The PDK used here is IHP SG13G2 with a modified .lib file: the timing, capacitance and power values were changed, while the .lef, .gds and wire RC files are unchanged. All results below are for the modified .lib, and differ from what the original PDK gives.

==> src/rtl/regar_mp_pkg.sv <==
// Shared types and sizes for the multi-port address-register bank.
// Ports: none (package). Also hosts the shared sizes defaults.
// The `SIZE_* / `HBIT_* macros are only defined here when no earlier sizes include set them.
`ifndef SIZE_ADDR
`define SIZE_ADDR 16
`endif
`ifndef HBIT_AR
`define HBIT_AR 7
`endif
`ifndef SIZE_AR_DELTA
`define SIZE_AR_DELTA 8
`endif

package regar_mp_pkg;

    localparam int LP_SIZE_ADDR     = `SIZE_ADDR;
    localparam int LP_NUM_AR        = `HBIT_AR + 1;
    localparam int LP_SIZE_AR_DELTA = `SIZE_AR_DELTA;

    // Index width with a floor of one bit so a single-entry bank still has an address.
    function automatic int aw_min1(input int depth);
        return (depth > 1) ? $clog2(depth) : 1;
    endfunction

    // Where a read port's data comes from this cycle.
    typedef enum logic [1:0] {
        RD_SRC_NONE   = 2'd0,   // index outside the bank: reads as 0, not busy
        RD_SRC_REG    = 2'd1,   // stored register value
        RD_SRC_BYPASS = 2'd2    // port-A write data forwarded in the same cycle
    } rd_src_e;

endpackage

==> src/rtl/regar_sb.sv <==
// Busy scoreboard: one pending bit per address register, set by claim, cleared by writeback.
// Ports: iw_clk/iw_rst, clear (writeback) enable+index, claim enable+index, busy_vec out.
// Registered output; a claim and a clear on the same index leave the bit set.
module regar_sb
    import regar_mp_pkg::*;
#(
    parameter int P_DEPTH = LP_NUM_AR,
    parameter int P_AW    = aw_min1(P_DEPTH)
) (
    input  logic               iw_clk,
    input  logic               iw_rst,
    input  logic               clr_en,
    input  logic [P_AW-1:0]    clr_addr,
    input  logic               claim_en,
    input  logic [P_AW-1:0]    claim_addr,
    output logic [P_DEPTH-1:0] busy_vec
);

    // Indices at or beyond P_DEPTH match no entry, so they drop out naturally.
    always_ff @(posedge iw_clk or posedge iw_rst) begin
        if (iw_rst) begin
            busy_vec <= '0;
        end else begin
            for (int k = 0; k < P_DEPTH; k++) begin
                // The claim belongs to the newer producer, so it outranks the clear.
                if (claim_en && (claim_addr == k[P_AW-1:0])) begin
                    busy_vec[k] <= 1'b1;
                end else if (clr_en && (clr_addr == k[P_AW-1:0])) begin
                    busy_vec[k] <= 1'b0;
                end
            end
        end
    end

endmodule

==> src/rtl/regar_mp.sv <==
// Multi-port address-register bank: P_NRD combinational reads, writeback port A,
// in-place signed post-increment port B, busy scoreboard and optional A->read bypass.
// Ports: iw_rd_addr/ow_rd_data/ow_rd_busy (packed per port), iw_wa_*, iw_wb_*, iw_claim_*,
// ow_busy_vec, ow_collide. Reads 0-cycle; writes land at posedge; no backpressure.
module regar_mp
    import regar_mp_pkg::*;
#(
    parameter int P_W      = LP_SIZE_ADDR,
    parameter int P_DEPTH  = LP_NUM_AR,
    parameter int P_AW     = aw_min1(P_DEPTH),
    parameter int P_NRD    = 2,
    parameter int P_DW     = LP_SIZE_AR_DELTA,
    parameter int P_BYPASS = 1
) (
    input  logic                  iw_clk,
    input  logic                  iw_rst,
    input  logic [P_NRD*P_AW-1:0] iw_rd_addr,
    output logic [P_NRD*P_W-1:0]  ow_rd_data,
    output logic [P_NRD-1:0]      ow_rd_busy,
    input  logic                  iw_wa_en,
    input  logic [P_AW-1:0]       iw_wa_addr,
    input  logic [P_W-1:0]        iw_wa_data,
    input  logic                  iw_wb_en,
    input  logic [P_AW-1:0]       iw_wb_addr,
    input  logic [P_DW-1:0]       iw_wb_delta,
    input  logic                  iw_claim_en,
    input  logic [P_AW-1:0]       iw_claim_addr,
    output logic [P_DEPTH-1:0]    ow_busy_vec,
    output logic                  ow_collide
);

    logic [P_W-1:0]     r [P_DEPTH];
    logic [P_DEPTH-1:0] wa_sel;
    logic [P_DEPTH-1:0] wb_sel;
    logic [P_W-1:0]     wb_delta_ext;

    assign wb_delta_ext = P_W'($signed(iw_wb_delta));

    // One-hot write decode; an out-of-range index decodes to all zeros and is ignored.
    always_comb begin
        wa_sel = '0;
        wb_sel = '0;
        for (int k = 0; k < P_DEPTH; k++) begin
            wa_sel[k] = iw_wa_en && (iw_wa_addr == k[P_AW-1:0]);
            wb_sel[k] = iw_wb_en && (iw_wb_addr == k[P_AW-1:0]);
        end
    end

    always_ff @(posedge iw_clk or posedge iw_rst) begin
        if (iw_rst) begin
            for (int k = 0; k < P_DEPTH; k++) begin
                r[k] <= '0;
            end
            ow_collide <= 1'b0;
        end else begin
            for (int k = 0; k < P_DEPTH; k++) begin
                // Writeback carries the architecturally newer value, so it beats the update.
                if (wa_sel[k]) begin
                    r[k] <= iw_wa_data;
                end else if (wb_sel[k]) begin
                    r[k] <= r[k] + wb_delta_ext;
                end
            end
            ow_collide <= |(wa_sel & wb_sel);
        end
    end

    regar_sb #(
        .P_DEPTH (P_DEPTH),
        .P_AW    (P_AW)
    ) u_sb (
        .iw_clk     (iw_clk),
        .iw_rst     (iw_rst),
        .clr_en     (iw_wa_en),
        .clr_addr   (iw_wa_addr),
        .claim_en   (iw_claim_en),
        .claim_addr (iw_claim_addr),
        .busy_vec   (ow_busy_vec)
    );

    for (genvar i = 0; i < P_NRD; i++) begin : g_rd
        logic [P_AW-1:0] addr;
        logic [P_W-1:0]  reg_dat;
        logic            reg_busy;
        logic            reg_hit;
        logic            byp;
        rd_src_e         src;
        logic [P_W-1:0]  dat;
        logic            busy;

        assign addr = iw_rd_addr[i*P_AW +: P_AW];
        // Only an in-range port-A write forwards; port B is never forwarded.
        assign byp  = (P_BYPASS != 0) && (|wa_sel) && (iw_wa_addr == addr);

        always_comb begin
            reg_dat  = '0;
            reg_busy = 1'b0;
            reg_hit  = 1'b0;
            for (int k = 0; k < P_DEPTH; k++) begin
                if (addr == k[P_AW-1:0]) begin
                    reg_hit  = 1'b1;
                    reg_dat  = r[k];
                    reg_busy = ow_busy_vec[k];
                end
            end

            if (byp) begin
                src = RD_SRC_BYPASS;
            end else if (reg_hit) begin
                src = RD_SRC_REG;
            end else begin
                src = RD_SRC_NONE;
            end

            dat  = '0;
            busy = 1'b0;
            case (src)
                RD_SRC_BYPASS: begin
                    dat  = iw_wa_data;
                    busy = 1'b0;
                end
                RD_SRC_REG: begin
                    dat  = reg_dat;
                    busy = reg_busy;
                end
                default: begin
                    dat  = '0;
                    busy = 1'b0;
                end
            endcase
        end

        assign ow_rd_data[i*P_W +: P_W] = dat;
        assign ow_rd_busy[i]            = busy;
    end

endmodule

==> config.mk <==
export PLATFORM = ihp-sg13g2
export DESIGN_NAME = regar_mp
export DESIGN_NICKNAME = d
export VERILOG_FILES = /design/src/rtl/regar_mp_pkg.sv /design/src/rtl/regar_sb.sv /design/src/rtl/regar_mp.sv
export SDC_FILE = /design/constraint.sdc
export NUM_CORES = 1
export LEC_CHECK = 0
export BUFFER_PORTS_ARGS = -buffer_cell sg13g2_buf_4
export CAP_MARGIN = 20
export CORE_MARGIN = 20
export CORE_UTILIZATION = 40
export DETAILED_ROUTE_END_ITERATION = 8
export LIB_FILES = /design/modified/sg13g2_stdcell_typ_1p20V_25C.lib
export PLACE_DENSITY = 0.64
export SLEW_MARGIN = 20
export SYNTH_ARGS = -nofsm -noshare
export SYNTH_HDL_FRONTEND = slang
export SYNTH_SLANG_ARGS = --single-unit
==> constraint.sdc <==
create_clock -name iw_clk -period 8.58 [get_ports iw_clk]
set_input_delay 1.287 -clock iw_clk [delete_from_list [all_inputs] [get_ports iw_clk]]
set_output_delay 1.287 -clock iw_clk [all_outputs]
set_load 0.05 [all_outputs]
==> ihp-sg13g2_excerpts/config.mk <==
# Some lines of ihp-sg13g2/config.mk
# The design's config.mk overrides what is set with ?=.
export DONT_USE_CELLS += \
sg13g2_lgcp_1 \
sg13g2_sighold \
sg13g2_slgcp_1 \
sg13g2_dfrbp_2
export MIN_ROUTING_LAYER    ?= Metal2
export MAX_ROUTING_LAYER    ?= Metal5
==> ihp-sg13g2_excerpts/tech.lef <==
# Some lines of ihp-sg13g2/lef/sg13g2_tech.lef
LAYER Metal1
  TYPE ROUTING ;
  DIRECTION HORIZONTAL ;
  PITCH 0.42 ;
  WIDTH 0.16 ;
END Metal1
LAYER Metal2
  TYPE ROUTING ;
  DIRECTION VERTICAL ;
  PITCH 0.48 ;
  WIDTH 0.20 ;
END Metal2
LAYER Metal3
  TYPE ROUTING ;
  DIRECTION HORIZONTAL ;
  PITCH 0.42 ;
  WIDTH 0.20 ;
END Metal3
LAYER Metal4
  TYPE ROUTING ;
  DIRECTION VERTICAL ;
  PITCH 0.48 ;
  WIDTH 0.20 ;
END Metal4
LAYER Metal5
  TYPE ROUTING ;
  DIRECTION HORIZONTAL ;
  PITCH 0.42 ;
  WIDTH 0.20 ;
END Metal5
# Some lines of ihp-sg13g2/lef/sg13g2_stdcell.lef
SITE CoreSite
  CLASS CORE ;
  SIZE 0.48 BY 3.78 ;
END CoreSite
==> ihp-sg13g2_excerpts/setRC.tcl <==
# Some lines of ihp-sg13g2/setRC.tcl
# Resistance in kohm and capacitance in pF, per um of wire. Final timing uses extracted values instead.
set_layer_rc -layer Metal2 -resistance 2.53519E-03 -capacitance 1.69121E-04
set_layer_rc -layer Metal3 -resistance 1.54329E-03 -capacitance 1.82832E-04
set_layer_rc -layer Metal4 -resistance 6.31424E-04 -capacitance 1.66454E-04
set_layer_rc -layer Metal5 -resistance 6.84051E-04 -capacitance 8.57431E-05
set_wire_rc -signal -resistance 2.07259E-03 -capacitance 1.73072E-04
set_wire_rc -clock -resistance 2.48603E-03 -capacitance 1.44812E-04
==> ihp-sg13g2_excerpts/modified/cells.lib <==
/* Modified .lib (not the original IHP SG13G2 values) */
/* Excerpt of the modified library that the flow read. It holds, for a selection of cell families,
   the type with the most total area after synthesis of the first run. Some cells of the worst setup
   path after synthesis of the first run are included. Some of that path's arcs have their delay
   table, with only the index points near the path's slews and loads. Where several tables fit an
   arc's edges, the slowest sets its delay; tables that set no delay on this path are left out.
   Further tables are examples, with their first few index points only. Everything else is left out.
   */
/* /design/modified/sg13g2_stdcell_typ_1p20V_25C.lib (modified) */
library (sg13g2_stdcell_typ_1p20V_25C) {
  delay_model : table_lookup;
  capacitive_load_unit (1,pf);
  leakage_power_unit : "1pW";
  time_unit : "1ns";
  voltage_unit : "1V";
  nom_voltage : 1.2;
  power_lut_template (POWER_7x7ds1) {
    variable_1 : input_transition_time;
    variable_2 : total_output_net_capacitance;
  }
  lu_table_template (TIMING_DELAY_7x7ds1) {
    variable_1 : input_net_transition;
    variable_2 : total_output_net_capacitance;
  }
  power_lut_template (passive_POWER_7x1ds1) {
    variable_1 : input_transition_time;
  }
  cell (sg13g2_a22oi_1) {
    area : 10.8486;
    cell_leakage_power : 55.546;
    pin (Y) {
      direction : "output";
      function : "!((A1*A2)+(B1*B2))";
      max_capacitance : 0.3;
      timing () {
        related_pin : "A2";
        timing_sense : negative_unate;
        timing_type : combinational;
        when : "(A1 * B1)";
        cell_fall (TIMING_DELAY_7x7ds1) {
          index_1 ("0.174, 0.3294");
          index_2 ("0.001, 0.0234, 0.039");
          values ( \
            "0.155601, 0.33495, 0.440091", \
            "0.201677, 0.419746, 0.536898" \
          );
        }
      }
      internal_power () {
        related_pin : "B2";
        rise_power (POWER_7x7ds1) {
          index_1 ("0.0186, 0.0966");
          index_2 ("0.001, 0.0234, 0.039");
          values ( \
            "0.00270429, 0.00295965, 0.00294732", \
            "0.00242755, 0.00272335, 0.00278649" \
          );
        }
      }
    }
    pin (A1) {
      direction : "input";
      capacitance : 0.00347604;
    }
    pin (A2) {
      direction : "input";
      capacitance : 0.00346717;
    }
    pin (B1) {
      direction : "input";
      capacitance : 0.00340241;
    }
    pin (B2) {
      direction : "input";
      capacitance : 0.00337724;
    }
  }
  cell (sg13g2_and2_1) {
    area : 9.072;
    cell_leakage_power : 92.1987;
    pin (X) {
      direction : "output";
      function : "(A*B)";
      max_capacitance : 0.3;
      timing () {
        related_pin : "B";
        timing_sense : positive_unate;
        timing_type : combinational;
        cell_rise (TIMING_DELAY_7x7ds1) {
          index_1 ("0.0966, 0.174");
          index_2 ("0.001, 0.0234");
          values ( \
            "0.138424, 0.233123", \
            "0.16709, 0.263418" \
          );
        }
      }
    }
    pin (A) {
      direction : "input";
      capacitance : 0.00282224;
    }
    pin (B) {
      direction : "input";
      capacitance : 0.00281509;
    }
  }
  cell (sg13g2_buf_1) {
    area : 7.2576;
    cell_leakage_power : 78.3251;
    pin (X) {
      direction : "output";
      function : "A";
      max_capacitance : 0.3;
      timing () {
        related_pin : "A";
        timing_sense : positive_unate;
        timing_type : combinational;
        cell_rise (TIMING_DELAY_7x7ds1) {
          index_1 ("0.0186, 0.0966, 0.174, 0.3294");
          index_2 ("0.0234, 0.039, 0.0648");
          values ( \
            "0.144144, 0.198614, 0.288524", \
            "0.186535, 0.241094, 0.330862", \
            "0.213474, 0.267929, 0.357849", \
            "0.25338, 0.307732, 0.397246" \
          );
        }
      }
      internal_power () {
        related_pin : "A";
        rise_power (POWER_7x7ds1) {
          index_1 ("0.0186, 0.0966");
          index_2 ("0.001, 0.0234, 0.039");
          values ( \
            "0.00577156, 0.00618566, 0.00617503", \
            "0.00549748, 0.0058369, 0.00591447" \
          );
        }
      }
    }
    pin (A) {
      direction : "input";
      capacitance : 0.00264817;
    }
  }
  cell (sg13g2_dfrbpq_1) {
    area : 48.9888;
    cell_leakage_power : 219.522;
    pin (Q) {
      direction : "output";
      function : "IQ";
      max_capacitance : 0.3;
      timing () {
        related_pin : "CLK";
        timing_sense : non_unate;
        timing_type : rising_edge;
        cell_rise (TIMING_DELAY_7x7ds1) {
          index_1 ("0.0186, 0.0966");
          index_2 ("0.001, 0.0234, 0.039");
          values ( \
            "0.181322, 0.257005, 0.307252", \
            "0.224904, 0.301254, 0.351635" \
          );
        }
      }
    }
    pin (CLK) {
      direction : "input";
      capacitance : 0.00235423;
      internal_power () {
        rise_power (passive_POWER_7x1ds1) {
          index_1 ("0.0186, 0.0966, 0.174");
          values ( \
            "0.0082851, 0.00799537, 0.00801517" \
          );
        }
      }
    }
    pin (D) {
      direction : "input";
      capacitance : 0.00120668;
    }
    pin (RESET_B) {
      direction : "input";
      capacitance : 0.00432366;
    }
    ff (IQ,IQN) {
      clear : "RESET_B'";
      clocked_on : "CLK";
      next_state : "D";
    }
  }
  cell (sg13g2_inv_1) {
    area : 5.4432;
    cell_leakage_power : 45.9923;
    pin (Y) {
      direction : "output";
      function : "!(A)";
      max_capacitance : 0.3;
      timing () {
        related_pin : "A";
        timing_sense : negative_unate;
        timing_type : combinational;
        cell_rise (TIMING_DELAY_7x7ds1) {
          index_1 ("0.0186, 0.0966, 0.174");
          index_2 ("0.001, 0.0234");
          values ( \
            "0.0353713, 0.146023", \
            "0.0685134, 0.219092", \
            "0.08507, 0.276972" \
          );
        }
      }
    }
    pin (A) {
      direction : "input";
      capacitance : 0.00364166;
    }
  }
  cell (sg13g2_mux2_1) {
    area : 18.144;
    cell_leakage_power : 137.95;
    pin (X) {
      direction : "output";
      function : "(!S*A0)+(S*A1)";
      max_capacitance : 0.3;
      timing () {
        related_pin : "A0";
        timing_sense : positive_unate;
        timing_type : combinational;
        cell_rise (TIMING_DELAY_7x7ds1) {
          index_1 ("0.0186, 0.0966");
          index_2 ("0.001, 0.0234");
          values ( \
            "0.0785401, 0.148746", \
            "0.113845, 0.184382" \
          );
        }
      }
    }
    pin (A0) {
      direction : "input";
      capacitance : 0.00300299;
    }
    pin (A1) {
      direction : "input";
      capacitance : 0.00311538;
    }
    pin (S) {
      direction : "input";
      capacitance : 0.00545433;
    }
  }
  cell (sg13g2_nand2_1) {
    area : 7.2576;
    cell_leakage_power : 34.1232;
    pin (Y) {
      direction : "output";
      function : "!(A*B)";
      max_capacitance : 0.3;
    }
    pin (A) {
      direction : "input";
      capacitance : 0.0031168;
    }
    pin (B) {
      direction : "input";
      capacitance : 0.00321637;
    }
  }
  cell (sg13g2_nand4_1) {
    area : 10.8864;
    pin (Y) {
      direction : "output";
      function : "!(A*B*C*D)";
      max_capacitance : 0.3;
      timing () {
        related_pin : "A";
        timing_sense : negative_unate;
        timing_type : combinational;
        cell_rise (TIMING_DELAY_7x7ds1) {
          index_1 ("0.0966, 0.174");
          index_2 ("0.001, 0.0234, 0.039");
          values ( \
            "0.091394, 0.233157, 0.31066", \
            "0.113225, 0.293162, 0.37931" \
          );
        }
      }
    }
    pin (A) {
      direction : "input";
      capacitance : 0.00310071;
    }
    pin (B) {
      direction : "input";
      capacitance : 0.00325117;
    }
    pin (C) {
      direction : "input";
      capacitance : 0.0032714;
    }
    pin (D) {
      direction : "input";
      capacitance : 0.00323929;
    }
  }
  cell (sg13g2_nor2_1) {
    area : 7.2576;
    cell_leakage_power : 58.8757;
    pin (Y) {
      direction : "output";
      function : "!(A+B)";
      max_capacitance : 0.3;
    }
    pin (A) {
      direction : "input";
      capacitance : 0.0035576;
    }
    pin (B) {
      direction : "input";
      capacitance : 0.0034153;
    }
  }
  cell (sg13g2_nor2b_1) {
    area : 9.072;
    pin (Y) {
      direction : "output";
      function : "!(A+!B_N)";
      max_capacitance : 0.3;
      timing () {
        related_pin : "B_N";
        timing_sense : positive_unate;
        timing_type : combinational;
        cell_rise (TIMING_DELAY_7x7ds1) {
          index_1 ("0.0966, 0.174");
          index_2 ("0.001, 0.0234");
          values ( \
            "0.152872, 0.343628", \
            "0.184134, 0.375153" \
          );
        }
      }
    }
    pin (A) {
      direction : "input";
      capacitance : 0.00342047;
    }
    pin (B_N) {
      direction : "input";
      capacitance : 0.00265114;
    }
  }
  cell (sg13g2_o21ai_1) {
    area : 9.072;
    cell_leakage_power : 63.32;
    pin (Y) {
      direction : "output";
      function : "!((A1+A2)*B1)";
      max_capacitance : 0.3;
      timing () {
        related_pin : "A1";
        timing_sense : negative_unate;
        timing_type : combinational;
        cell_rise (TIMING_DELAY_7x7ds1) {
          index_1 ("0.0186, 0.0966, 0.174");
          index_2 ("0.001, 0.0234");
          values ( \
            "0.107615, 0.360039", \
            "0.153511, 0.412212", \
            "0.183353, 0.456862" \
          );
        }
      }
    }
    pin (A1) {
      direction : "input";
      capacitance : 0.00273096;
    }
    pin (A2) {
      direction : "input";
      capacitance : 0.00270589;
    }
    pin (B1) {
      direction : "input";
      capacitance : 0.0025998;
    }
  }
  cell (sg13g2_or4_1) {
    area : 14.5152;
    cell_leakage_power : 84.3941;
    pin (X) {
      direction : "output";
      function : "(A+B+C+D)";
      max_capacitance : 0.3;
      timing () {
        related_pin : "A";
        timing_sense : positive_unate;
        timing_type : combinational;
        cell_rise (TIMING_DELAY_7x7ds1) {
          index_1 ("0.0186, 0.0966");
          index_2 ("0.001, 0.0234");
          values ( \
            "0.117537, 0.238712", \
            "0.192496, 0.313405" \
          );
        }
      }
    }
    pin (A) {
      direction : "input";
      capacitance : 0.00289839;
    }
    pin (B) {
      direction : "input";
      capacitance : 0.00279681;
    }
    pin (C) {
      direction : "input";
      capacitance : 0.00276012;
    }
    pin (D) {
      direction : "input";
      capacitance : 0.00266816;
    }
  }
  cell (sg13g2_xnor2_1) {
    area : 14.5152;
    cell_leakage_power : 144.128;
    pin (Y) {
      direction : "output";
      function : "!(A^B)";
      max_capacitance : 0.3;
      timing () {
        related_pin : "A";
        timing_sense : non_unate;
        timing_type : combinational;
        cell_rise (TIMING_DELAY_7x7ds1) {
          index_1 ("0.0186, 0.0966");
          index_2 ("0.001, 0.0234");
          values ( \
            "0.0630995, 0.216241", \
            "0.0950478, 0.253556" \
          );
        }
      }
    }
    pin (A) {
      direction : "input";
      capacitance : 0.00505961;
    }
    pin (B) {
      direction : "input";
      capacitance : 0.00457948;
    }
  }
}
# results with the modified .lib
[Use of the excerpt's cells after synthesis of the first run]
Instances and area
  dfrbpq_1: number 137, area of all instances 6711.5 sq um
  a22oi_1: number 172, area of all instances 1866.0 sq um
  buf_1: number 256, area of all instances 1857.9 sq um
  xnor2_1: number 98, area of all instances 1422.5 sq um
  mux2_1: number 76, area of all instances 1378.9 sq um
  nand2_1: number 186, area of all instances 1349.9 sq um
  nor2_1: number 168, area of all instances 1219.3 sq um
  o21ai_1: number 121, area of all instances 1097.7 sq um
  nand4_1: number 75, area of all instances 816.5 sq um
  and2_1: number 48, area of all instances 435.5 sq um
  or4_1: number 19, area of all instances 275.8 sq um
  inv_1: number 36, area of all instances 196.0 sq um
  nor2b_1: number 16, area of all instances 145.2 sq um
  types not in the excerpt (22): number 510, area of all instances 5597.4 sq um
  all cells: number 1918, area of all instances 24370.0 sq um

[Cell delays on the worst setup path before layout of the first run]
Ideal clock, no wire load.
Launch
  kind: input port to output port
  arrival at the input port: 1.2870 ns
Arcs
  buf_1: pins A to X, edge in and out rise to rise, input transition 0.0000 ns, fanout 8, load 0.0271 pF, arc delay 0.1468 ns
  nor2b_1: pins B_N to Y, edge in and out rise to rise, input transition 0.1479 ns, fanout 2, load 0.0058 pF, arc delay 0.2141 ns
  and2_1: pins B to X, edge in and out rise to rise, input transition 0.1165 ns, fanout 1, load 0.0027 pF, arc delay 0.1529 ns
  buf_1: pins A to X, edge in and out rise to rise, input transition 0.0390 ns, fanout 8, load 0.0274 pF, arc delay 0.1691 ns
  buf_1: pins A to X, edge in and out rise to rise, input transition 0.1496 ns, fanout 10, load 0.0352 pF, arc delay 0.2464 ns
  a22oi_1: pins A2 to Y, edge in and out rise to fall, input transition 0.1900 ns, fanout 1, load 0.0031 pF, arc delay 0.1773 ns
  nand4_1: pins A to Y, edge in and out fall to rise, input transition 0.1510 ns, fanout 1, load 0.0029 pF, arc delay 0.1209 ns
  and2_1: pins B to X, edge in and out rise to rise, input transition 0.1074 ns, fanout 1, load 0.0027 pF, arc delay 0.1496 ns
  buf_1: pins A to X, edge in and out rise to rise, input transition 0.0472 ns, fanout 1, load 0.0500 pF, arc delay 0.2525 ns
End of the path
  data arrival time: 2.9164 ns
  required time: 7.2930 ns
  path slack: 4.3766 ns

# results with the modified .lib
==> results by stage, run 1 <==
Routing:
- In the final routing, the length of wire on Metal2 measures 30300 µm.
- The detailed-route via count is 14200.
- The routed length on Metal4 is between 5000 and 6000 µm.
- For this block, the routed nets add up to between 60000 and 70000 µm of wire.
- In the routed design, unresolved DRC markers number 0.
- Summed over all nets, wire length on Metal3 after detailed routing comes to between 30000 and 40000 µm.
- The antenna violation net count after detailed routing is 0.
- After detailed routing, the average wire length per cell comes to ~34 µm.
- The first-iteration detailed-routing DRC count is 952.
- The first detailed-routing pass took 5 iterations.
- Using the TritonRoute via totals, the vias-per-cell ratio works out to 7.31.

Layout:
- The count of non-filler cells in the finished layout is a little under 2000.
- The number of nets in the finished design is about 2000.
- The layout-stage area growth over the synthesis result is 6.41%.
- The fraction of layout instances using a drive strength above 1 is 7.43%.
- Fill cells in the final layout number around 3700.
- 0 antenna diodes ended up in the layout.

Worst setup path:
- The maximum fanout along the worst path is 8.
- Data on the critical path is required at its endpoint by approximately 7.3 ns.
- The worst setup path is launched from a primary input.
- By startpoint and endpoint, the worst setup path is classified as in2out.
- The data arrival time of the critical path is between 3 and 4 ns.
- STA classifies the critical path endpoint as a primary output.

Clock network:
- The number of setup buffers added after CTS is 0.
- The clock latency at the later pin of the worst-skew pair is around 0.54 ns.
- Clock tree synthesis found a total of 137 sinks.
- Clock-pin slew was measured on the worst setup and hold paths at 0.03 ns.
- The cts-stage hold buffer count is 0.
- No sink is reached through more buffers than the 3 on the longest clock path.
- The clock tree from TritonCTS is done.
- The H-tree level count is 5.
- The number of gates resized after cts is 0.
- The cell sitting at the root of the clock tree is a sg13g2_buf_8.
- The number of CTS-inserted buffers is 49.

GRT:
- The initial antenna violation count came to 0.
- The number of global-route vias before repair is 13500.
- For this run the aggregate overflow at the end of global routing stands at 0.
- The first global-routing pass estimated between 90000 and 100000 µm of wire.
- Across every metal layer, demand over resource in global routing totals approximately 10%.
- The pin count of the biggest net entering global routing is 17.

Pwr:
- The worst voltage drop across the vdd grid is 1860 µV.
- The areal power density over the cells is ~120 nW/µm².
- The standby leakage power is ~1800 nW.
- Overall power consumption after layout is estimated at about 3 mW.

Synthesis:
- The dominant cell type by area after synthesis is sg13g2_dfrbpq_1.
- The sequential share of the synthesized area is about 28%.
- The commonest cells after synthesis are sg13g2_buf_1, sg13g2_nand2_1, sg13g2_a22oi_1.
- Counting distinct cell types in the post-synthesis netlist gives 35.
- A synthesized cell averages 12.7 µm².
- After synthesis the cells add up to 24400 µm².
- The share of synthesized area in the top cell type comes to 27.5%.
- In the post-synthesis netlist, the biggest area contributors are sg13g2_dfrbpq_1, sg13g2_a22oi_1, sg13g2_buf_1, sg13g2_xnor2_1, sg13g2_mux2_1.
- The post-synthesis sequential element count is between 100 and 150.
- The number of nets handed over by synthesis was 1962.
- The main flop type after synthesis is sg13g2_dfrbpq_1.
- Synthesis produced about 1900 cells.
- The most common cell in the synthesized netlist is sg13g2_buf_1.
- The number of synthesis warnings is 1.

Timing:
- The number of max-slew violations in the final report came to 0.
- Across the routed clock network, the largest skew measured is approximately 0.033 ns.
- Setup violations remaining at the end of the flow were counted as 0.
- The remaining max-slew budget at the tightest pin is approximately 58%.
- For the pin with the worst max-slew slack, the measured transition is around 1.1 ns.
- The number of hold violations in the final report is 0.
- Setup repair after global routing left no endpoint under its margin.
- The minimum clock period after layout is between 4 and 5 ns.
- Adding up every negative setup slack in the final design gives 0 ns.
- The post-route fraction of the period consumed by the critical path is a little under three fifths.
- The number of max-fanout violations in the final report is 1.
- The achievable frequency is 204 MHz.

Die:
- The initial cell density of the core is about two fifths.
- The tap cell count is 0.
- The die is approximately 290 µm tall.
- After floorplanning, the core was sized to cover around 60000 µm².
- The floorplan step set the die width to 287 µm.
- The floorplan step defined a die boundary enclosing slightly above 80000 µm².
- During I/O placement, the number of pins put on the boundary was 87.
- The number of placement rows is 64.

Flow run:
- The max-capacitance violation count is 0.

Outcome:
- The final reports fail on fanout limit.
- The flow ran to the end, but the final reports show violations.

Placement:
- In this run the tool buffered the top-level ports with 86 buffer cells.
- The global placer's final weighted congestion is between 0.5 and 0.6.
- The half-perimeter wire length after placement is 53100 µm.
- After detailed placement, the design holds a cell count of 1880.

Hold path:
- In this run the worst hold path is classified as reg2reg.
==> worst paths after layout <==
check	startpoint	end	slack, ns	depth (start not counted)
max	iw_rd_addr[2]	ow_rd_data[14]	3.67	9
min	u_sb.busy_vec[2]$_DFFE_PP0P_	u_sb.busy_vec[2]$_DFFE_PP0P_	0.47	2
max reg2reg	r[113]$_DFFE_PP0P_	r[126]$_DFFE_PP0P_	5.05	8
min reg2reg	u_sb.busy_vec[2]$_DFFE_PP0P_	u_sb.busy_vec[2]$_DFFE_PP0P_	0.47	2
max in group asynchronous	iw_rst	r[119]$_DFFE_PP0P_	5.64	7
min in group asynchronous	iw_rst	r[43]$_DFFE_PP0P_	1.61	3
==> area by class of cell <==
cell class / instances / area, µm² / share of cell area, %
clock buffer: 58 / 1570 / 6.05
inverter: 38 / 210 / 0.811
multi-input combinational: 1431 / 14800 / 57.2
sequential: 137 / 6710 / 25.9
timing repair buffer: 274 / 2610 / 10.1
==> sequential cells by signal (all words and copies together), names as in the netlist <==
name           flops
u_sb.busy_vec      8
ow_collide         1
r                128
==> cell families (layout without fill, tap and decap cells) <==
family,Yosys count,in the layout,synth area share (%)
muxes,76,76,5.66
buffers and inverters,350,370,11.6
and+or+nand+nor,811,811,30.1
xor gates and xnor gates,128,128,7.62
DFF,137,137,27.5
AOI/OAI and AO/OA,416,416,17.5
==> placed cells by master (no fill, tap or decap), types with 16 or more instances in the layout <==
cell	count
sg13g2_dfrbpq_1	137
sg13g2_nor3_1	50
sg13g2_buf_1	197
sg13g2_nor2_1	168
sg13g2_nand4_1	75
sg13g2_a21oi_1	80
sg13g2_mux2_1	76
sg13g2_and3_1	28
sg13g2_inv_1	36
sg13g2_nor2b_1	16
sg13g2_a21o_1	27
sg13g2_and2_1	48
sg13g2_nand2_1	186
sg13g2_nand3b_1	21
sg13g2_or2_1	28
sg13g2_nand2b_1	40
sg13g2_nand3_1	74
sg13g2_a22oi_1	172
sg13g2_xnor2_1	98
sg13g2_or4_1	19
sg13g2_xor2_1	30
sg13g2_nor4_1	29
sg13g2_buf_16	16
sg13g2_o21ai_1	121
sg13g2_buf_4	86
sg13g2_buf_8	33
==> metrics by stage <==
step | setup slack (ns) | utilization (%) | instance area (µm²) | hold WS, ns
2_1_floorplan | 3.56 | - | 24400 | 0.426
3_3_place_gp | 3.89 | 40.9 | 24400 | 0.450
3_5_place_dp | 3.79 | 40.9 | 24400 | 0.448
4_1_cts | 3.78 | 43.5 | 25900 | 0.460
5_1_grt | 3.60 | 43.5 | 25900 | 0.493
6_report | 3.67 | 43.5 | 25900 | 0.467
==> critical path: stages <==
cell and delay [ns]:
sg13g2_buf_4 0.10, sg13g2_inv_1 0.13, sg13g2_nor3_1 0.55, sg13g2_buf_1 0.38, sg13g2_buf_1 0.34, sg13g2_a22oi_1 0.22, sg13g2_nand4_1 0.27, sg13g2_mux2_1 0.16
sg13g2_buf_4 0.17
==> layer usage <==
metal	track usage, %	vias up	part of all wire, %
Metal5	0	-	0.072
Metal4	0.836	6	8.0
Metal3	17.0	701	46
Metal2	24.1	6676	46
Metal1	-	6780	-
==> where the power goes <==
part | switching [mW] | internal, mW | total, mW
registers | 0.277 | 0.864 | 1.14
clock network | 0.258 | 0.575 | 0.834
logic | 0.609 | 0.407 | 1.02
No activity file was read; power rests on OpenSTA's default activity.
==> inputs of run 2 (changes only) <==
clock period = 4.85 ns   (was 8.58 ns; I/O delays follow)
# results with the modified .lib
==> run 2 against run 1 <==
- the run still ends with fanout limit unresolved
- hold slack worse by 0.025 ns
- flip-flop and latch count stayed put
- clock power is 77% higher
- count of clock-buffer cells in the layout stayed put
==> results by stage, run 2 (synthesized netlist as in run 1, its figures left out) <==
Layout:
- The count of non-filler cells in the finished layout is 1949 (+0.57%).
- The number of nets in the finished design was 1986 (+0.56%).
- In the final layout, the registers with the most flip-flops are r: 128 flops, u_sb.busy_vec: 8 flops, ow_collide: 1 flops.
- The flip-flop count of the largest register, all copies and words added came to 128 (unchanged).
- The area of the multi-input gates came to 14800 µm² (unchanged).
- The most common library cell in the layout ignoring fill and taps is sg13g2_buf_1.
- The number of inserted filler cells in the final layout was 3710 (+0.38%).
- From synthesis to final layout, the design area changed by 6.77%.
- In the layout the commonest cells are sg13g2_buf_1, sg13g2_nand2_1, sg13g2_a22oi_1.
- The area taken by flip-flops and latches is 6710 µm² (unchanged).
- More flip-flops sit in one register than any other, and that register is r.
- The fraction of layout instances using a drive strength above 1 is 7.59% (+0.16 points).
- The count of antenna diodes in the layout was 0 (unchanged).

Worst setup path:
- STA classifies the critical path endpoint as a primary output.
- The reg2reg setup slack was 1.58 ns (-3.47 ns).
- The launch point of the worst path is iw_rd_addr[1].
- The startpoint type of the worst setup path is a primary input.
- The maximum fanout along the worst path is 7 (-1).
- The data arrival time of the critical path is 3.13 ns (-0.49 ns).
- In this run the critical register-to-register path is launched from r[80]$_DFFE_PP0P_.
- The required time reported for the critical path endpoint is 4.12 ns (-3.17 ns).
- The critical register-to-register path endpoint is r[92]$_DFFE_PP0P_.
- The number of cell instances on the worst register-to-register path was 9 (+1).
- The endpoint of the most critical setup path is ow_rd_data[5].
- The worst setup path category is in2out.

Clock network:
- The H-tree level count came to 5 (unchanged).
- The number of gates resized after cts is 0 (unchanged).
- The number of setup buffers added after CTS is 0 (unchanged).
- The clock tree from TritonCTS is done.
- The clock latency at the later pin of the worst-skew pair is 0.52 ns (-0.02 ns).
- The cts-stage hold buffer count is 0 (unchanged).
- The number of CTS-inserted buffers was 49 (unchanged).
- The deepest clock path buffer count is 3 (unchanged).
- The TritonCTS sink count is 137 (unchanged).
- The clock root buffer is sg13g2_buf_8.
- The clock-pin slew on the worst setup and hold paths is 0.03 ns (about the same).

Pwr:
- The standby leakage power is 1760 nW (-0.22%).
- The total net switching power came to 2.04 mW (+78%).
- The sequential share of power was 38.1% (about the same).
- The cell-internal power was 3.27 mW (+77%).
- The part of the total power dissipated in combinational logic came to 33.9% (about the same).
- The areal power density over the cells is 204 nW/µm² (+77%).
- The worst voltage drop across the vdd grid is 2720 µV (+46%).
- The part of the total power dissipated in the clock network is 28.0% (about the same).
- The proportion of total power due to net switching is 38.4% (+0.16 points).

Timing:
- The minimum clock period after layout is approximately 3.9 ns.
- The achievable frequency is ~260 MHz.
- The number of hold violations in the final report is 0 (unchanged).
- The number of max-fanout violations in the final report came to 1 (unchanged).
- The remaining max-slew budget at the tightest pin is 54.8% (-2.9 points).
- The number of max-slew violations in the final report came to 0 (unchanged).
- The setup-violating endpoint count in the final report is 0 (unchanged).
- The final clock skew was 0.00814 ns (-0.0253 ns).
- The actual slew at the worst max-slew pin came to 1.13 ns (+0.0733 ns).
- Setup repair after global routing left no endpoint under its margin.
- The post-route fraction of the period consumed by the critical path is 79.6%.
- The final total negative setup slack is 0 ns (unchanged).
- The post-route worst hold slack is 0.441 ns (-0.0255 ns).

GRT:
- The number of global-route vias before repair was 13700 (+1.4%).
- The global-route usage over all layers came to 10.5% (+0.20 points).
- The final global-route overflow total is 0 (unchanged).
- The first-pass GRT wire length is 98900 µm (+2.2%).
- The initial antenna violation count is 0 (unchanged).
- The pin count of the biggest net entering global routing is 17 (unchanged).

Routing:
- The routed length per instance was 34.4 µm (+1.4%).
- The final routed wirelength across all metal layers is 67000 µm (+2.0%).
- The number of optimization iterations in the first detailed-route pass was 4 (-1).
- The final routed DRC violation total is 0 (unchanged).
- The detailed-route via count came to 14300 (+1.2%).
- The first-iteration detailed-routing DRC count is 1054 (+11%).
- The antenna violation net count after detailed routing came to 0 (unchanged).
- The detail-routed via count per cell is 7.36 (+0.65%).

Outcome:
- The flow ran to the end, but the final reports show violations.
- The checks that failed: fanout limit.

Die:
- The tap cell count is 0 (unchanged).
- The number of placement rows was 64 (unchanged).
- The die extent in y was 287 µm (unchanged).
- The number of placed I/O pins came to 87 (unchanged).
- The initial cell density of the core is 40.9% (unchanged).
- The width of the die is 287 µm (unchanged).
- The placeable core region is 59600 µm² (unchanged).
- The floorplan die area is 82300 µm² (unchanged).

Placement:
- The half-perimeter wire length after placement is 53900 µm (+1.6%).
- The global placer's final weighted congestion is 0.569 (+3.2%).
- The count of buffers inserted at the top-level ports is 86 (unchanged).
- The cell count after placement is 1891 (+0.59%).

Flow run:
- The max-capacitance violation count is 0 (unchanged).

Hold path:
- The tightest min-delay check is of the reg2reg type.
## run 2: cell type report
| class | count | area share, % |
|---|---|---|
| Multi-Input combinational cell | 1431 | 57.0 |
| Timing Repair Buffer | 285 | 10.4 |
| Sequential cell | 137 | 25.8 |
| Clock buffer | 58 | 6.03 |
| Inverter | 38 | 0.809 |
## run 2: worst min-delay path by stage
stage                          to  cells past startpoint  slack, ns                from
2_1_floorplan  r[111]$_DFFE_PP0P_                      2       0.43  r[111]$_DFFE_PP0P_
3_3_place_gp    r[71]$_DFFE_PP0P_                      2       0.43   r[71]$_DFFE_PP0P_
3_5_place_dp    r[71]$_DFFE_PP0P_                      2       0.43   r[71]$_DFFE_PP0P_
4_1_cts        r[117]$_DFFE_PP0P_                      2       0.44       iw_wa_data[5]
5_1_grt        r[117]$_DFFE_PP0P_                      2       0.41       iw_wa_data[5]
6_report        r[71]$_DFFE_PP0P_                      2       0.44   r[71]$_DFFE_PP0P_
## run 2: through the flow
stage	util, %	cell area, µm²	setup slack (ns)	power [mW]
2_1_floorplan	-	24400	0.387	3.36
3_3_place_gp	41.1	24500	0.982	3.73
5_1_grt	43.7	26000	0.930	5.57
6_report	43.7	26000	0.988	5.31
4_1_cts	43.7	26000	1.14	5.28
3_5_place_dp	41.1	24500	0.885	3.78
## run 2: per-layer routing
layer	GRT usage, %	routed length, µm
Metal2	24.5	30700
Metal3	17.5	30700
Metal4	0.668	5250
Metal5	0.114	383
## run 2: power groups by stage
| stage | clock (mW) | combinational, mW | sequential (mW) |
|---|---|---|---|
| after global placement | 0 | 1.72 | 2.01 |
| final | 1.48 | 1.80 | 2.02 |
| after CTS | 1.49 | 1.78 | 2.01 |
| after floorplan | 0 | 1.73 | 1.63 |
| after detailed placement | 0 | 1.76 | 2.02 |
| after global routing | 1.54 | 1.95 | 2.07 |
## run 2: critical path, stage by stage
cell and delay (ns):
sg13g2_buf_4 0.11, sg13g2_inv_1 0.10, sg13g2_nor3_1 0.92, sg13g2_buf_1 0.47, sg13g2_a22oi_1 0.24, sg13g2_nand4_1 0.17
sg13g2_mux2_1 0.19, sg13g2_buf_4 0.20
==> inputs of run 3 (changes only) <==
PLACE_DENSITY = 0.66   (was 0.64)
clock period = 3.3 ns   (was 4.85 ns; I/O delays follow)
# results with the modified .lib
==> run 3 against run 2 <==
- the run still ends with fanout limit unresolved
- largest cell class unchanged
- clock skew fell by 0.00076 ns
- register-to-register slack lost 1.2 ns
- hold slack got worse by 0.20 ns
- non-clock buffer count grew 61
- first-iteration DRC count is 12% higher
- sequential share of layout area down 0.48 points
- combinational power up 52%
- cell count is 3.1% higher
- utilization is 0.83 points higher
==> results by stage, run 3 (synthesized netlist as in run 1, its figures left out) <==
Routing:
- The number of optimization iterations in the first detailed-route pass came to 6 (+2).
- The antenna violation net count after detailed routing is 0 (unchanged).
- Signal routing reaches up to Metal5.
- The length of routed wiring on Metal2 came to 30700 µm (about the same).
- The routed length per instance is 33.8 µm (-1.8%).
- The first-iteration detailed-routing DRC count came to 1178 (+12%).
- The routed length on Metal4 came to 6120 µm (+16%).
- The final routed DRC violation total is 0 (unchanged).
- The routed wire length on Metal3 came to 30800 µm (+0.38%).
- The final routed wirelength across all metal layers came to 67900 µm (+1.3%).
- The detail-routed via count per cell is 7.25 (-1.4%).
- The detailed-route via count is 14600 (+1.7%).

Outcome:
- The checks that failed: fanout limit.
- The flow ran to the end, but the final reports show violations.

GRT:
- The initial antenna violation count is 0 (unchanged).
- The number of global-route vias before repair is 14000 (+2.7%).
- The final global-route overflow total is 0 (unchanged).
- The global-route usage over all layers is 10.7% (+0.19 points).
- The first-pass GRT wire length is 101000 µm (+2.3%).
- The pin count of the biggest net entering global routing was 17 (unchanged).

Pwr:
- The total chip power is 7.86 mW (+48%).
- The part of the total power dissipated in combinational logic came to 34.7% (+0.8 points).
- The worst voltage drop across the vdd grid was 7380 µV (+170%).
- The areal power density over the cells is 297 nW/µm² (+45%).
- The proportion of total power due to net switching is 38.4% (about the same).
- The sequential share of power was 37.7% (-0.4 points).
- The total net switching power came to 3.02 mW (+48%).
- The cell-internal power was 4.84 mW (+48%).
- The standby leakage power is 1730 nW (-1.8%).
- The part of the total power dissipated in the clock network was 27.6% (-0.4 points).

Hold path:
- The path with the worst hold slack has its endpoint at r[49]$_DFFE_PP0P_.
- The origin of the worst min-delay path is iw_wa_data[1].
- The classification of the worst-slack hold path is in2reg.
- The number of cells traversed by the worst hold path came to 3 (+1).

Timing:
- The number of max-fanout violations in the final report is 1 (unchanged).
- For this run, the top clock speed supported by timing is 338 MHz.
- After layout, the minimum clock period comes to between 2 and 3 ns.
- After layout, the worst path uses about nine tenths of the clock period.
- The final total negative setup slack is 0 ns (unchanged).
- The final clock skew was 0.00738 ns (-0.000764 ns).
- Setup repair after global routing left no endpoint under its margin.
- The remaining max-slew budget at the tightest pin is 73.6% (+19 points).
- The number of max-slew violations in the final report is 0 (unchanged).
- The actual slew at the worst max-slew pin is 0.662 ns (-0.472 ns).
- The setup-violating endpoint count in the final report is 0 (unchanged).
- The number of hold violations in the final report came to 0 (unchanged).

Worst setup path:
- The startpoint identified for the worst register-to-register timing path is r[96]$_DFFE_PP0P_.
- The number of cell instances on the worst register-to-register path is 9 (unchanged).
- The count of buffering cells on the critical path with inverters included is 4 (unchanged).
- The delay of the slowest cell on the worst path is 0.54 ns (-0.38 ns).
- The kind of cell with the highest combined delay along the critical path is compound AO/OA/AOI/OAI gates.
- The critical path is of the in2reg type.
- The data arrival time of the critical path is 3.31 ns (+0.18 ns).
- The critical path capture point type is a flop.
- The signal on the critical path passes through buf_4 -> buf_2 -> buf_2 -> buf_1 -> and3_1 -> a221oi_1 -> o21ai_1 -> a21oi_1 -> o21ai_1 -> nand2_1 -> nand4_1 -> nand3_1.
- The maximum fanout along the worst path is 8 (+1).
- The worst register-to-register path ends at r[109]$_DFFE_PP0P_.
- The reg2reg setup slack is 0.39 ns (-1.19 ns).
- The required time reported for the critical path endpoint is 3.65 ns (-0.47 ns).
- The highest-delay cell along the critical path is sg13g2_o21ai_1.
- The startpoint type of the worst setup path is a primary input.

Placement:
- The area after detailed placement is 24900 µm² (+2.0%).
- The half-perimeter wire length after placement is 54400 µm (+1.0%).
- The count of buffers inserted at the top-level ports is 86 (unchanged).
- The global placer's final weighted congestion is 0.586 (+2.9%).

Clock network:
- The clock latency at the later pin of the worst-skew pair was 0.52 ns (about the same).
- The clock root buffer is sg13g2_buf_8.
- The clock-pin slew on the worst setup and hold paths is 0.03 ns (about the same).
- The number of CTS-inserted buffers is 49 (unchanged).
- The cts-stage hold buffer count came to 0 (unchanged).
- The number of gates resized after cts is 0 (unchanged).
- The TritonCTS sink count came to 137 (unchanged).
- The clock tree from TritonCTS is done.
- The H-tree level count came to 5 (unchanged).
- The deepest clock path buffer count came to 3 (unchanged).
- The number of setup buffers added after CTS is 0 (unchanged).

Flow run:
- The max-capacitance violation count is 0 (unchanged).

Layout:
- The register with the highest flop count is r.
- Leaving out fill and tap cells, the most frequent cell in the layout is sg13g2_buf_1.
- The fraction of layout instances using a drive strength above 1 is 8.16% (+0.57 points).
- The flip-flop count of the largest register, all copies and words added is 128 (unchanged).
- The number of inserted filler cells in the final layout came to 3726 (+0.43%).
- The post-route cell area is 26500 µm² (+1.9%).
- The top cell types in the final layout, fill and taps aside, are sg13g2_buf_1, sg13g2_nand2_1, sg13g2_a22oi_1.
- The number of nets in the finished design is 2047 (+3.1%).
- The layout-stage area growth over the synthesis result is 8.78%.
- The count of antenna diodes in the layout is 0 (unchanged).
- In the final layout, the registers with the most flip-flops are r: 128 flops, u_sb.busy_vec: 8 flops, ow_collide: 1 flops.

Die:
- The width of the die is 287 µm (unchanged).
- The number of placement rows is 64 (unchanged).
- The initial cell density of the core came to 40.9% (unchanged).
- The number of placed I/O pins came to 87 (unchanged).
- The die extent in y is 287 µm (unchanged).
- The placeable core region is 59600 µm² (unchanged).
- The tap cell count is 0 (unchanged).
- The floorplan die area came to 82300 µm² (unchanged).
run 3: cell count changes in the layout (fill, tap and decap cells not counted), sizes merged:
cell,before,now
buf,343,404
run 3: area by class of cell:
type / instances / area, µm² / share of cell area [%]
Sequential cell: 137 / 6710 / 25.3
Timing Repair Buffer: 346 / 3190 / 12.0
Inverter: 38 / 212 / 0.801
Clock buffer: 58 / 1570 / 5.92
Multi-Input combinational cell: 1431 / 14800 / 55.9
run 3: worst max path at each step:
| stage | from | endpoint | slack (ns) | cells after the start |
|---|---|---|---|---|
| after detailed placement | iw_wb_delta[0] | r[79]$_DFFE_PP0P_ | -0.09 | 12 |
| final | iw_wb_delta[0] | r[76]$_DFFE_PP0P_ | 0.34 | 12 |
| after global routing | r[80]$_DFFE_PP0P_ | r[91]$_DFFE_PP0P_ | 0.10 | 10 |
| after CTS | r[96]$_DFFE_PP0P_ | r[107]$_DFFE_PP0P_ | 0.42 | 9 |
| after global placement | iw_wb_delta[0] | r[76]$_DFFE_PP0P_ | 0.05 | 12 |
| after floorplan | iw_wb_delta[2] | r[111]$_DFFE_PP0P_ | 0.59 | 14 |
run 3: worst register-to-register path, stage by stage, from the launching register on:
cell,delay (ns)
sg13g2_dfrbpq_1,0.28
sg13g2_a21o_1,0.22
sg13g2_a21oi_1,0.29
sg13g2_a221oi_1,0.39
sg13g2_a221oi_1,0.50
sg13g2_buf_1,0.33
sg13g2_nand3b_1,0.23
sg13g2_a21oi_1,0.20
sg13g2_xnor2_1,0.15
sg13g2_a21oi_1,0.15
run 3: layer usage:
metal   vias to the layer above  GRT usage (%)
Metal2                     6801           24.6
Metal1                     6919              -
Metal5                        -         0.0169
Metal3                      809           17.8
Metal4                       49           1.16
run 3: power by group through the flow:
stage / logic, mW / registers (mW) / clock network [mW]
final: 2.73 / 2.96 / 2.17
after global routing: 2.97 / 3.04 / 2.25
after detailed placement: 2.67 / 2.96 / 0
after CTS: 2.70 / 2.95 / 2.17
after global placement: 2.61 / 2.94 / 0
after floorplan: 2.54 / 2.38 / 0
run 3: metrics by stage:
step / hold WS (ns) / std cells / setup WS (ns) / utilization, %
after floorplan: 0.426 / 1918 / 0.593 / -
after global placement: 0.447 / 1952 / 0.0521 / 41.9
after detailed placement: 0.445 / 1952 / -0.0888 / 41.9
after CTS: 0.221 / 2010 / 0.416 / 44.5
after global routing: 0.222 / 2010 / 0.101 / 44.5
final: 0.242 / 2010 / 0.343 / 44.5
